`src/rtl/lcd_text_ctrl.sv`:
```
// HD44780 character-LCD controller: ROWS x COLS framebuffer, power-on init, endless panel refresh.
// Latency: host write visible on the next refresh of that cell; first strobe PWR_WAIT_CYC+SETUP_CYC after reset.
// Backpressure: busy=1 during a clear sweep, host writes and clear requests are dropped meanwhile.
module lcd_text_ctrl #(
  parameter int COLS         = 16,
  parameter int ROWS         = 2,
  parameter int SETUP_CYC    = 2,
  parameter int E_CYC        = 12,
  parameter int HOLD_CYC     = 2,
  parameter int CMD_WAIT_CYC = 2000,
  parameter int CLR_WAIT_CYC = 82000,
  parameter int PWR_WAIT_CYC = 750000,
  parameter int AW           = $clog2(ROWS*COLS)
) (
  input  logic          clk,
  input  logic          resetn,
  input  logic          wr_en,
  input  logic [AW-1:0] wr_addr,
  input  logic [7:0]    wr_data,
  input  logic          clr_req,
  output logic          busy,
  output logic          init_done,
  output logic          frame_tick,
  output logic          lcdrs,
  output logic          lcdrw,
  output logic          lcde,
  output logic [7:0]    lcddata
);

  localparam int NCHR = ROWS*COLS;
  localparam int IW   = $clog2(NCHR);
  // One counter serves every phase, so it is sized for the sum of all phase lengths.
  localparam int CW   = $clog2(PWR_WAIT_CYC + CLR_WAIT_CYC + CMD_WAIT_CYC +
                               SETUP_CYC + E_CYC + HOLD_CYC + 1);

  typedef enum logic [1:0] {T_PWR, T_INIT, T_REFR} top_t;
  typedef enum logic [1:0] {P_SETUP, P_STROBE, P_HOLD, P_WAIT} ph_t;

  logic [7:0]    fb [NCHR];
  logic [IW-1:0] clr_addr;
  logic          host_wr;

  top_t          top, nxt_top;
  ph_t           ph, nxt_ph;
  logic [CW-1:0] cnt, nxt_cnt, len_m1;
  logic [2:0]    step, nxt_step;
  logic [1:0]    row, nxt_row;
  logic [4:0]    col, nxt_col;   // 0 = row address command, 1..COLS = characters
  logic          load, init_end, frame_end;
  logic          xfer_rs;
  logic [7:0]    xfer_dat;
  logic [IW-1:0] rd_idx;

  assign lcdrw   = 1'b0;
  assign host_wr = wr_en && !busy && !clr_req && (int'(wr_addr) < NCHR);

  // Clear sweep control: one location per cycle, restarted by reset or an idle-time clr_req.
  always_ff @(posedge clk) begin
    if (resetn) begin
      busy     <= 1'b1;
      clr_addr <= '0;
    end else if (busy) begin
      clr_addr <= clr_addr + IW'(1);
      if (clr_addr == IW'(NCHR-1)) busy <= 1'b0;
    end else if (clr_req) begin
      busy     <= 1'b1;
      clr_addr <= '0;
    end
  end

  // Framebuffer write port, shared by the sweep and the host (sweep has priority).
  always_ff @(posedge clk) begin
    if (!resetn) begin
      if (busy)         fb[clr_addr]         <= 8'h20;
      else if (host_wr) fb[wr_addr[IW-1:0]]  <= wr_data;
    end
  end

  // State register: top sequencer, transfer phase, phase counter and position.
  always_ff @(posedge clk) begin
    if (resetn) begin
      top  <= T_PWR;
      ph   <= P_SETUP;
      cnt  <= '0;
      step <= '0;
      row  <= '0;
      col  <= '0;
    end else begin
      top  <= nxt_top;
      ph   <= nxt_ph;
      cnt  <= nxt_cnt;
      step <= nxt_step;
      row  <= nxt_row;
      col  <= nxt_col;
    end
  end

  // Next state: each phase lasts its length, the end of WAIT selects the next transfer.
  always_comb begin
    nxt_top   = top;
    nxt_ph    = ph;
    nxt_cnt   = cnt + CW'(1);
    nxt_step  = step;
    nxt_row   = row;
    nxt_col   = col;
    load      = 1'b0;
    init_end  = 1'b0;
    frame_end = 1'b0;
    len_m1    = CW'(CMD_WAIT_CYC-1);
    if (top == T_PWR) begin
      len_m1 = CW'(PWR_WAIT_CYC-1);
    end else begin
      case (ph)
        P_SETUP:  len_m1 = CW'(SETUP_CYC-1);
        P_STROBE: len_m1 = CW'(E_CYC-1);
        P_HOLD:   len_m1 = CW'(HOLD_CYC-1);
        default:  len_m1 = (top == T_INIT && step == 3'd5) ? CW'(CLR_WAIT_CYC-1)
                                                           : CW'(CMD_WAIT_CYC-1);
      endcase
    end
    if (cnt == len_m1) begin
      nxt_cnt = '0;
      if (top == T_PWR) begin
        nxt_top  = T_INIT;
        nxt_ph   = P_SETUP;
        nxt_step = '0;
        load     = 1'b1;
      end else begin
        case (ph)
          P_SETUP:  nxt_ph = P_STROBE;
          P_STROBE: nxt_ph = P_HOLD;
          P_HOLD:   nxt_ph = P_WAIT;
          default: begin
            nxt_ph = P_SETUP;
            load   = 1'b1;
            if (top == T_INIT) begin
              if (step == 3'd6) begin
                nxt_top  = T_REFR;
                nxt_row  = '0;
                nxt_col  = '0;
                init_end = 1'b1;
              end else begin
                nxt_step = step + 3'd1;
              end
            end else if (col == 5'(COLS)) begin
              nxt_col = '0;
              if (row == 2'(ROWS-1)) begin
                nxt_row   = '0;
                frame_end = 1'b1;
              end else begin
                nxt_row = row + 2'd1;
              end
            end else begin
              nxt_col = col + 5'd1;
            end
          end
        endcase
      end
    end
  end

  // Outputs: strobe decode, and the value of the transfer about to enter SETUP.
  always_comb begin
    lcde     = (top != T_PWR) && (ph == P_STROBE);
    xfer_rs  = 1'b0;
    xfer_dat = 8'h00;
    rd_idx   = '0;
    if (nxt_top == T_INIT) begin
      case (nxt_step)
        3'd0, 3'd1, 3'd2, 3'd3: xfer_dat = 8'h38;
        3'd4:                   xfer_dat = 8'h0C;
        3'd5:                   xfer_dat = 8'h01;
        default:                xfer_dat = 8'h06;
      endcase
    end else if (nxt_col == 5'd0) begin
      case (nxt_row)
        2'd0:    xfer_dat = 8'h80;
        2'd1:    xfer_dat = 8'hC0;
        2'd2:    xfer_dat = 8'h94;
        default: xfer_dat = 8'hD4;
      endcase
    end else begin
      rd_idx   = IW'(int'(nxt_row)*COLS + int'(nxt_col) - 1);
      xfer_rs  = 1'b1;
      xfer_dat = fb[rd_idx];
    end
  end

  // Bus and status registers: bus value changes only when a transfer enters SETUP.
  always_ff @(posedge clk) begin
    if (resetn) begin
      lcdrs      <= 1'b0;
      lcddata    <= 8'h00;
      init_done  <= 1'b0;
      frame_tick <= 1'b0;
    end else begin
      frame_tick <= frame_end;
      if (init_end) init_done <= 1'b1;
      if (load) begin
        lcdrs   <= xfer_rs;
        lcddata <= xfer_dat;
      end
    end
  end

endmodule

```
`config.mk`:
```
export PLATFORM = asap7
export DESIGN_NAME = lcd_text_ctrl
export DESIGN_NICKNAME = d
export VERILOG_FILES = /design/src/rtl/lcd_text_ctrl.sv
export SDC_FILE = /design/constraint.sdc
export NUM_CORES = 1
export LEC_CHECK = 0
export ABC_CLOCK_PERIOD_IN_PS = 520
export BUFFER_PORTS_ARGS = -buffer_cell BUFx3_ASAP7_75t_R
export CAP_MARGIN = 20
export CORE_ASPECT_RATIO = 0.6
export CORE_MARGIN = 1.2
export CORE_UTILIZATION = 57
export CORNER = TC
export CTS_CLUSTER_SIZE = 12
export DETAILED_ROUTE_END_ITERATION = 12
export PLACE_DENSITY = 0.79
export RECOVER_POWER = 25
export SETUP_SLACK_MARGIN = 30.0
export SYNTH_ARGS = -nofsm -noshare
export SYNTH_HDL_FRONTEND = slang
export SYNTH_SLANG_ARGS = --single-unit
export TNS_END_PERCENT = 50
```
`constraint.sdc`:
```
# times in ps, capacitances in fF
create_clock -name clk -period 520 [get_ports clk]
set_input_delay 78 -clock clk [delete_from_list [all_inputs] [get_ports clk]]
set_output_delay 78 -clock clk [all_outputs]
set_load 2 [all_outputs]
```
Yosys cells after proc, flatten, opt, wreduce, memory -nomap -nowiden
Memory sizes are Yosys's and may differ from the RTL's.
Index checks and enable logic that the tools add are counted.
- memories kept: 1
- register bits after elaboration: 51
- input bits: 17
- memory bits (writable): 256
- output and inout port bits: 14
- $add $sub $neg: 7
- eq/ne operators: 17
- reductions and logical operators: 19
- mux-type cells: 58
- bitwise operators: 2
- memories (name ; depth ; width ; rd ports ; clocked after Yosys merged registers in ; wr ports ; RTL line ; RTL):
    fb ; 32 ; 8 ; 1 ; 0 ; 1 ; 39 ; logic [7:0] fb [NCHR];
- operators by type and width (kind ; number):
    $mux W5 ; 9
    $pmux W17 S2 ; 1
    $mux W2 ; 13
    $mux W8 ; 3
    $mux W1 ; 22
    $pmux W7 S3 ; 1
    $add A20 B1 Y20 const B ; 1
    $eq A20 B20 Y1 ; 1
    $mux W20 ; 1
    $pmux W6 S3 ; 1
    $mux W17 ; 1
    $reduce_or A8 Y1 ; 2
    $mux W3 ; 5
    $eq A3 B3 Y1 const B ; 4
    $add A5 B1 Y5 const B ; 2
    $eq A2 B1 Y1 const B ; 5
    $eq A5 B5 Y1 const B ; 2
    $eq A3 B2 Y1 const B ; 2
    $logic_not A2 Y1 ; 3
    $pmux W2 S3 ; 1
    $add A5 B5 Y5 ; 1
    $logic_not A5 Y1 ; 1
    $sub A5 B1 Y5 const B ; 1
    $eq A2 B2 Y1 const B ; 2
    other kinds (11) ; 18

Depth between registers and ports, before layout
Gate-level depths: netlist of run 1.
An unclocked memory read counts as a cell.
- depth in word-level cells: 12
- gate-level depth with buffers: 16

Least setup slack after synthesis of run 1
No wires, ideal clock.
- path type: register to register
- from: register top[1]
- to: register lcddata[4]
- path buffers: 3
- data required time: 502.9 ps
- setup time: 17.1 ps
- setup slack: -21.6 ps
- cell stages (with the launch flop): 16
- arrival: 524.5 ps
- cells stage by stage: DFFHQNx1 -> NAND2x2 -> BUFx3 -> NAND2x1 -> OR3x1 -> AO32x1 -> BUFx3 -> BUFx6f -> OR3x1 -> AO32x1 -> OR3x2 -> XOR2x2 -> NAND2x1 -> OA33x2 -> NAND3x1 -> AO21x2
- longest elaborated chain between the ends: 12
- elaborated cells on any way between the ends: 45
- RTL lines (what ; RTL line ; RTL):
    from (decl) ; 43 ; top_t top, nxt_top;
    from (signal assigned) ; 89 ; top <= nxt_top;
    $eq A2 B1 Y1 ; 117, 136 ;
    $logic_and A1 B1 Y1 ; 117 ; default: len_m1 = (top == T_INIT && step == 3'd5) ? CW'(CLR_WAIT_CYC-1)
    $mux W17 ; 117 ;
    $pmux W17 S2 ; 113 ; case (ph)
    $mux W20 ; 110 ; if (top == T_PWR) begin
    $eq A20 B20 Y1 ; 121 ; if (cnt == len_m1) begin
    $mux W5 / $mux W2 (equally long branches) ; 121 ;
    $add A5 B5 Y5 ; 183 ; rd_idx = IW'(int'(nxt_row)*COLS + int'(nxt_col) - 1);
    $sub A5 B1 Y5 ; 183 ;
    $mem_v2 Z32 W8 ; n/a ;
    $mux W8 ; 175 ; end else if (nxt_col == 5'd0) begin
    $mux W8 ; 168 ; if (nxt_top == T_INIT) begin
    to (signal assigned) ; 201 ; lcddata <= xfer_dat;
    to (decl) ; 27 ; output logic [7:0] lcddata
Parallel ways exist; a longest one is shown, timed or not.
A chain may end at the register's enable or synchronous reset.

Worst setup path in the final report of run 1
- from: register top[1]
- to: register lcddata[2]
Same word-level chain as after synthesis.

==> results by group, run 1 <==
Run status
  – Status: finished, violations left
  – Failing checks: negative setup slack

Final layout
  – Final core utilization: 63.4%
  – Share of cells above drive strength 1: around 45%
  – Diodes inserted: 0
  – Nets: 1765
  – Fill cells: approximately 1800
  – Area Overhead vs Synth: 9.84%

Floorplan
  – CORE AREA: about 380 µm²
  – DIE HEIGHT: 17.7 µm
  – Starting Density: 57.7%
  – Die ar.: just under 500 µm²
  – Chip width: 27.9 µm
  – Site Rows: 56
  – Boundary Pins: 31

Timing
  – Slew headroom: 46.9%
  – Final Hold Viols: 0
  – Fmax: between 1500 and 2000 MHz
  – Layout Skew: 13.2 ps
  – Setup tns final: -221 ps
  – Final worst path period share: 107%
  – Least-Margin Pin Slew: 170 ps
  – Hold slack: 7.91 ps
  – Final Setup Violations: 8
  – Final slew viol count: 0
  – Min Clock Period, post-route: 557 ps
  – PnR worst setup slack: -36.8 ps
  – RSZ-0062 raised after global routing: true

Place
  – PortBufs: 29
  – Pre-CTS WS: -25.0 ps
  – DP HPWL: 3720 µm
  – Placer Congestion: 0.647

Drt
  – DR pass1 iterations: 5
  – Post-route ant nets: 0
  – # DRC: 0
  – M2 WL: between 2000 and 2500 µm
  – DRT iter0 DRCs: 469
  – Vias/cell: 8.72
  – Wirelength, routed: 5480 µm
  – Routed length on M4: around 1000 µm
  – Vias: 16478
  – M3 wire length: 2260 µm
  – Drt wl/cell: 2.90 µm

Clock network
  – Reg clk slew, reported paths: approximately 13 ps
  – Total CTS buffers: 29
  – Worst-skew pair later-pin latency: ~100 ps
  – Clock tree root buffer cell: BUFx8
  – CTS tree: built
  – Maximum root-to-sink buffer count: 3
  – Clk sink count: between 300 and 400
  – H-tree levels: 1

Setup path
  – RR Startpoint: top[1]$_SDFF_PP0_
  – Buf/Inv on CP: 4
  – CP Cell Sequence: INVx1, OR5x1, BUFx2, NAND2x2, AO32x1, BUFx3, OA31x2, OA21x2, BUFx6f, XNOR2x2, OR3x1, OA211x2, OR3x1, AO221x1, OA211x2
  – Crit. Startpoint: top[1]$_SDFF_PP0_
  – CP top delay family: compound AO/OA/AOI/OAI gates
  – Crit path required time: 611 ps
  – CP max stage cell: OR5x1
  – Crit-path max FO: 8
  – Critical Path End Type: flop
  – CP Launch Type: flop
  – CP Class: flop to flop
  – Critical path arrival: roughly 650 ps
  – Crit-path max cell delay: 65 ps

Yosys
  – YS warnings: 1
  – Syn Inst Count: around 1700
  – FF+latch count, synth: 307
  – Post-synthesis cell area: 222 µm²
  – Prevailing post-synth register cell: DFFHQNx1
  – Synthesized area per cell: 0.132 µm²
  – Post-synthesis sequential area ratio: 40.3%
  – FFs w/ async S/R, synth: 0%
  – Unique masters post-synth: 43
  – Syn nets: 1694

Power and ir drop
  – VDD IR-drop max: 3180 µV
  – Pleak: ~280 nW
  – Flop pwr share: about 50%
  – Int Power: roughly 1.3 mW
  – Clock power frac: 39.9%
  – Switch Pwr: 365 µW
  – Switch share: 22.3%
  – Power Dens Cells: 6720 nW/µm²
  – Comb pwr share: 9.4%

GRT
  – First-pass GRT wire length: 8100 µm
  – Vias in the first global route: 14090
  – Grt ovf: 0
  – Total Routing Usage GR: 12.8%
  – Largest net degree at the start of global routing: 33

Worst hold path
  – Min-delay src: resetn
  – Hold Crit Class: primary input to flop

Run
  – Max cap viols: 0
[worst reg2reg max path, stage delays in order, from the launching register on]
cell	delay [ps]
DFFHQNx1	62
INVx1	17
OR5x1	65
BUFx2	33
NAND2x2	13
AO32x1	34
BUFx3	27
OA31x2	30
OA21x2	30
BUFx6f	25
XNOR2x2	43
OR3x1	35
OA211x2	38
OR3x1	29
AO221x1	28
OA211x2	35
[per-stage QoR]
| stage | instances | total power, mW | instance area [µm²] |
|---|---|---|---|
| finish | 1889 | 1.64 | 244 |
| global route | 1889 | 1.67 | 244 |
| CTS | 1879 | 1.64 | 242 |
| detailed placement | 1834 | 0.999 | 231 |
| global placement | 1834 | 0.997 | 231 |
| floorplan | 1677 | 0.979 | 222 |
[cell type report]
class	count	area (µm²)	area share [%]
sequential	307	89.5	36.7
multi-input combinational	1173	120	49.1
tap	141	4.11	1.69
clock inverter	1	0.437	0.179
inverter	45	1.97	0.807
tie	1	0.0437	0.0179
clock buffer	30	9.30	3.81
timing repair buffer	191	18.6	7.64
[power by group through the flow]
| stage | registers (mW) | logic [mW] | clock network (mW) |
|---|---|---|---|
| detailed placement | 0.849 | 0.151 | 0 |
| global placement | 0.849 | 0.149 | 0 |
| global route | 0.833 | 0.159 | 0.677 |
| CTS | 0.831 | 0.152 | 0.654 |
| floorplan | 0.843 | 0.136 | 0 |
| finish | 0.832 | 0.153 | 0.655 |
[cell families after synthesis]
logic type             after synthesis  share of synthesized area [%]
AND/OR/NAND/NOR                    614                           24.7
AO/OA/AOI/OAI                      545                           27.9
flip-flops                         307                           40.3
buffers and inverters              198                           6.11
XOR/XNOR                            12                          0.867
other                                1                         0.0197
[registers in the layout (all words and copies together), names as in the netlist]
name	flops
top	2
col	5
busy	1
ph	2
row	2
init_done	1
cnt	20
fb	256
step	3
lcdrs	1
clr_addr	5
frame_tick	1
lcddata	8
[cells in the final DEF, fill, tap and decap left out, drive strengths merged, types with 7 or more instances in the layout]
cell type	count
AND2	108
AND3	32
AND4	11
AO21	78
AO221	9
AOI21	16
AOI211	11
BUF	221
DFFHQN	307
INV	45
NAND2	313
NOR2	20
OA21	290
OA211	22
OA22	13
OA222	34
OA33	17
OAI21	23
OAI22	8
OR2	52
OR3	53
OR4	14
XNOR2	7
[synth_stat cells (2+ instances only)]
library cell | n | area, µm²
OA21x2 | 290 | 29.6
AO21x1 | 77 | 6.74
OAI22x1 | 8 | 1.17
NOR2x2 | 2 | 0.292
OA31x2 | 5 | 1.09
OA22x2 | 13 | 1.90
AO32x1 | 6 | 0.700
OR3x1 | 52 | 4.55
NAND3x1 | 3 | 0.481
NOR2x1 | 18 | 1.57
AOI211x1 | 11 | 1.92
OA33x2 | 17 | 2.48
DFFHQNx1 | 307 | 89.5
NAND2x1 | 311 | 27.2
AOI21x1 | 16 | 1.87
XOR2x2 | 6 | 0.962
OA222x2 | 34 | 5.95
OAI21x1 | 23 | 2.68
AND4x1 | 11 | 1.12
AO221x1 | 9 | 1.31
AO22x1 | 6 | 0.787
OA211x2 | 22 | 2.57
BUFx3 | 10 | 0.875
OR5x1 | 4 | 0.467
BUFx2 | 139 | 10.1
XNOR2x2 | 6 | 0.962
AOI22x1 | 4 | 0.583
AO222x2 | 2 | 0.350
AND3x1 | 32 | 2.80
AND5x1 | 4 | 0.467
AND2x2 | 107 | 9.36
OR4x1 | 14 | 1.43
INVx1 | 45 | 1.97
OR2x2 | 51 | 4.46
BUFx6f | 4 | 0.583
[per-layer routing]
| layer | vias to the layer above | GRT usage, % | part of all wire (%) |
|---|---|---|---|
| M1 | 5939 | - | - |
| M2 | 8899 | 35.0 | 39 |
| M3 | 1510 | 21.6 | 41 |
| M4 | 124 | 5.46 | 18 |
| M5 | 6 | 1.30 | 1.7 |
| M6 | 0 | 0 | 0.055 |
| M7 | - | 0 | 0 |
[worst paths after layout]
path                             endpoint  slack (ps)  cells past startpoint
setup reg to reg  lcddata[2]$_SDFFE_PP0P_         -37                     15
hold / removal         ph[1]$_SDFFE_PP0P_           8                      2
hold reg to reg    init_done$_SDFFE_PP0P_          56                      1
setup / recovery  lcddata[2]$_SDFFE_PP0P_         -37                     15
[repair_timing]
item	CTS	global route
pin swaps	27	28
hold buffers	1	0
hold endpoints to repair	1	0
cloned	2	5
setup buffers	11	5
setup endpoints to repair	10	12
resized for setup	14	18
Power figures use the tool's default switching activity.
==> inputs of run 2 (changes only) <==
CORE_MARGIN = default   (was 1.2)
CTS_BUF_LIST = BUFx8_ASAP7_75t_R BUFx16f_ASAP7_75t_R   (was default)
==> results by group, run 2 (synthesis results as in run 1) <==
Final layout
  – Area Overhead vs Synth: 9.61%
  – Largest reg by FF count: fb
  – Biggest regs: fb (256), cnt (20), lcddata (8)
  – Max reg flops: 256 (unchanged)
  – Final core utilization: 63.3% (-0.13 points)
  – Share of cells above drive strength 1: 45.4% (+0.099 points)
  – Diodes inserted: 0 (unchanged)
  – Most common cell after layout, fill and taps aside: NAND2x1
  – Nets: 1759 (-0.34%)
  – Commonest non-fill, non-tap cells in the layout: NAND2x1 (307), DFFHQNx1 (306), OA21x2 (290)
  – Finished Layout Cells: 1883 (-0.32%)

GRT
  – Total Routing Usage GR: 13.5% (+0.67 points)
  – M4 Track Usage GR: 6.50% (+1.0 points)
  – Routing usage on M3: 22.8% (+1.2 points)
  – Grt ovf: 0 (unchanged)
  – GRT busiest layer: M2
  – First-pass GRT wire length: 8140 µm (+0.49%)
  – Largest net degree at the start of global routing: 41 (+24%)
  – M2 Use GR: 35.4% (+0.38 points)
  – Vias in the first global route: 14253 (+1.2%)

Drt
  – Vias/cell: 8.81 (+0.94%)
  – M3 wire length: 2230 µm (-1.0%)
  – DR pass1 iterations: 4 (-1)
  – Post-route ant nets: 0 (unchanged)
  – M2 WL: 2130 µm (+0.66%)
  – Routed length on M4: 992 µm (-2.1%)
  – Drt wl/cell: 2.91 µm (+0.23%)
  – Wirelength, routed: 5470 µm (about the same)
  – # DRC: 0 (unchanged)
  – Vias: 16580 (+0.62%)
  – DRT iter0 DRCs: 494 (+5.3%)

Setup path
  – Crit-path max FO: 6 (-2)
  – Most Frequent Cell on Critical Path: OR3x1
  – RR Startpoint: top[1]$_SDFF_PP0_
  – Crit path required time: 607 ps (-4 ps)
  – Critical path arrival: 642 ps (-6 ps)
  – CP max stage cell: DFFHQNx2
  – Crit. Startpoint: top[1]$_SDFF_PP0_
  – CP Launch Type: flop
  – Critical Path End Type: flop
  – CP Cell Sequence: AND2x4, OR3x1, AO22x2, OR4x1, BUFx3, OR3x1, AO32x1, OR3x2, XOR2x2, NAND2x1, OA33x2, NAND3x1, AO21x2
  – CP Class: flop to flop
  – Crit-path max cell delay: 77 ps (+12 ps)

Power and ir drop
  – Switch share: 22.6% (+0.28 points)
  – Pleak: 277 nW (-0.44%)
  – Clock power frac: 39.7% (-0.2 points)
  – Power Dens Cells: 6730 nW/µm² (about the same)
  – Comb pwr share: 9.5% (about the same)
  – Int Power: 1.27 mW (-0.49%)
  – Total Power: 1.64 mW (-0.12%)
  – Switch Pwr: 369 µW (+1.2%)
  – Flop pwr share: 50.9% (+0.2 points)
  – VDD IR-drop max: 2840 µV (-11%)

Timing
  – PnR worst setup slack: -34.2 ps (+2.54 ps)
  – Layout Skew: 11.2 ps (-1.94 ps)
  – Final Setup Violations: 8 (unchanged)
  – Final worst path period share: 107% (-0.49 points)
  – Least-Margin Pin Slew: 159 ps (-11.3 ps)
  – Slew headroom: 50.4% (+3.5 points)
  – Final slew viol count: 0 (unchanged)
  – Min Clock Period, post-route: 554 ps (-2.53 ps)
  – Fmax: 1800 MHz (+0.46%)
  – Setup tns final: -261 ps (-39.7 ps)
  – Final Hold Viols: 0 (unchanged)
  – RSZ-0062 raised after global routing: true

Floorplan
  – Die ar.: 475 µm² (-3.7%)
  – CORE AREA: 385 µm² (unchanged)
  – DIE HEIGHT: 17.3 µm (-2.3%)
  – Chip width: 27.5 µm (-1.4%)
  – Starting Density: 57.7% (unchanged)
  – Site Rows: 56 (unchanged)
  – Boundary Pins: 31 (unchanged)

Run
  – Max cap viols: 0 (unchanged)

Clock network
  – CTS tree: built
  – Worst-skew pair later-pin latency: 103 ps (-2 ps)
  – H-tree levels: 1 (unchanged)
  – Reg clk slew, reported paths: 13 ps (about the same)
  – Clk sink count: 307 (unchanged)
  – Clock tree root buffer cell: BUFx8
  – Hold-fix buffer count after cts: 0 (-1)
  – Maximum root-to-sink buffer count: 3 (unchanged)
  – Total CTS buffers: 29 (unchanged)

Place
  – Placer Congestion: 0.655 (+1.3%)
  – DP HPWL: 3710 µm (-0.15%)
  – Dpl cells: 1823 (-0.60%)
  – PortBufs: 29 (unchanged)
  – Pre-CTS WS: -51.3 ps (-26.3 ps)

Run status
  – Failing checks: negative setup slack
  – Status: finished, violations left

Worst hold path
  – Min-delay src: clr_req
  – Hold Crit Class: primary input to flop
## run 2: cell type report
cell class / instances / area, µm²
Fill cell: 1846 / 141
Multi-Input combinational cell: 1171 / 120
Sequential cell: 307 / 89.5
Timing Repair Buffer: 187 / 18.2
Clock buffer: 30 / 9.19
Tap cell: 141 / 4.11
Inverter: 45 / 1.98
Clock inverter: 1 / 0.437
Tie cell: 1 / 0.0437
## run 2: timing repair
item                       4_1_cts  5_1_grt
gates cloned                     4        0
setup buffers                   16        9
gates resized for setup         27        7
pin swaps                       26       36
setup endpoints to repair       11       12
## run 2: metrics by stage
stage	hold slack (ps)	area, µm²
after global placement	53.0	230
final	2.88	243
after global routing	0.988	243
after detailed placement	53.5	230
after floorplan	52.2	222
after CTS	2.29	242
## run 2: path summary, 6_finish.rpt
path	to	slack (ps)	cells past startpoint
min reg2reg	init_done$_SDFFE_PP0P_	53	1
max reg2reg	lcddata[4]$_SDFFE_PP0P_	-34	13
max	lcddata[4]$_SDFFE_PP0P_	-34	13
min	busy$_SDFF_PP1_	3	3
## run 2: per-layer routing
layer / vias up / part of all wire [%]
M2: 9027 / 39
M6: 0 / 0.11
M4: 124 / 18
M7: - / 0
M3: 1502 / 41
M1: 5925 / -
M5: 2 / 2.1
## run 2: critical path, delay by kind of cell, from the launching register on
family / cells / cell delay, ps
compound gates: 4 / 145
xor+xnor: 1 / 48
buf+inv: 1 / 28
flops: 1 / 77
simple gates: 7 / 237
## run 2: power by group through the flow
stage | Clock (mW) | Combinational, mW | Sequential, mW
finish | 0.650 | 0.155 | 0.833
global route | 0.673 | 0.161 | 0.835
CTS | 0.647 | 0.153 | 0.833
detailed placement | 0 | 0.153 | 0.850
global placement | 0 | 0.150 | 0.850
floorplan | 0 | 0.136 | 0.843
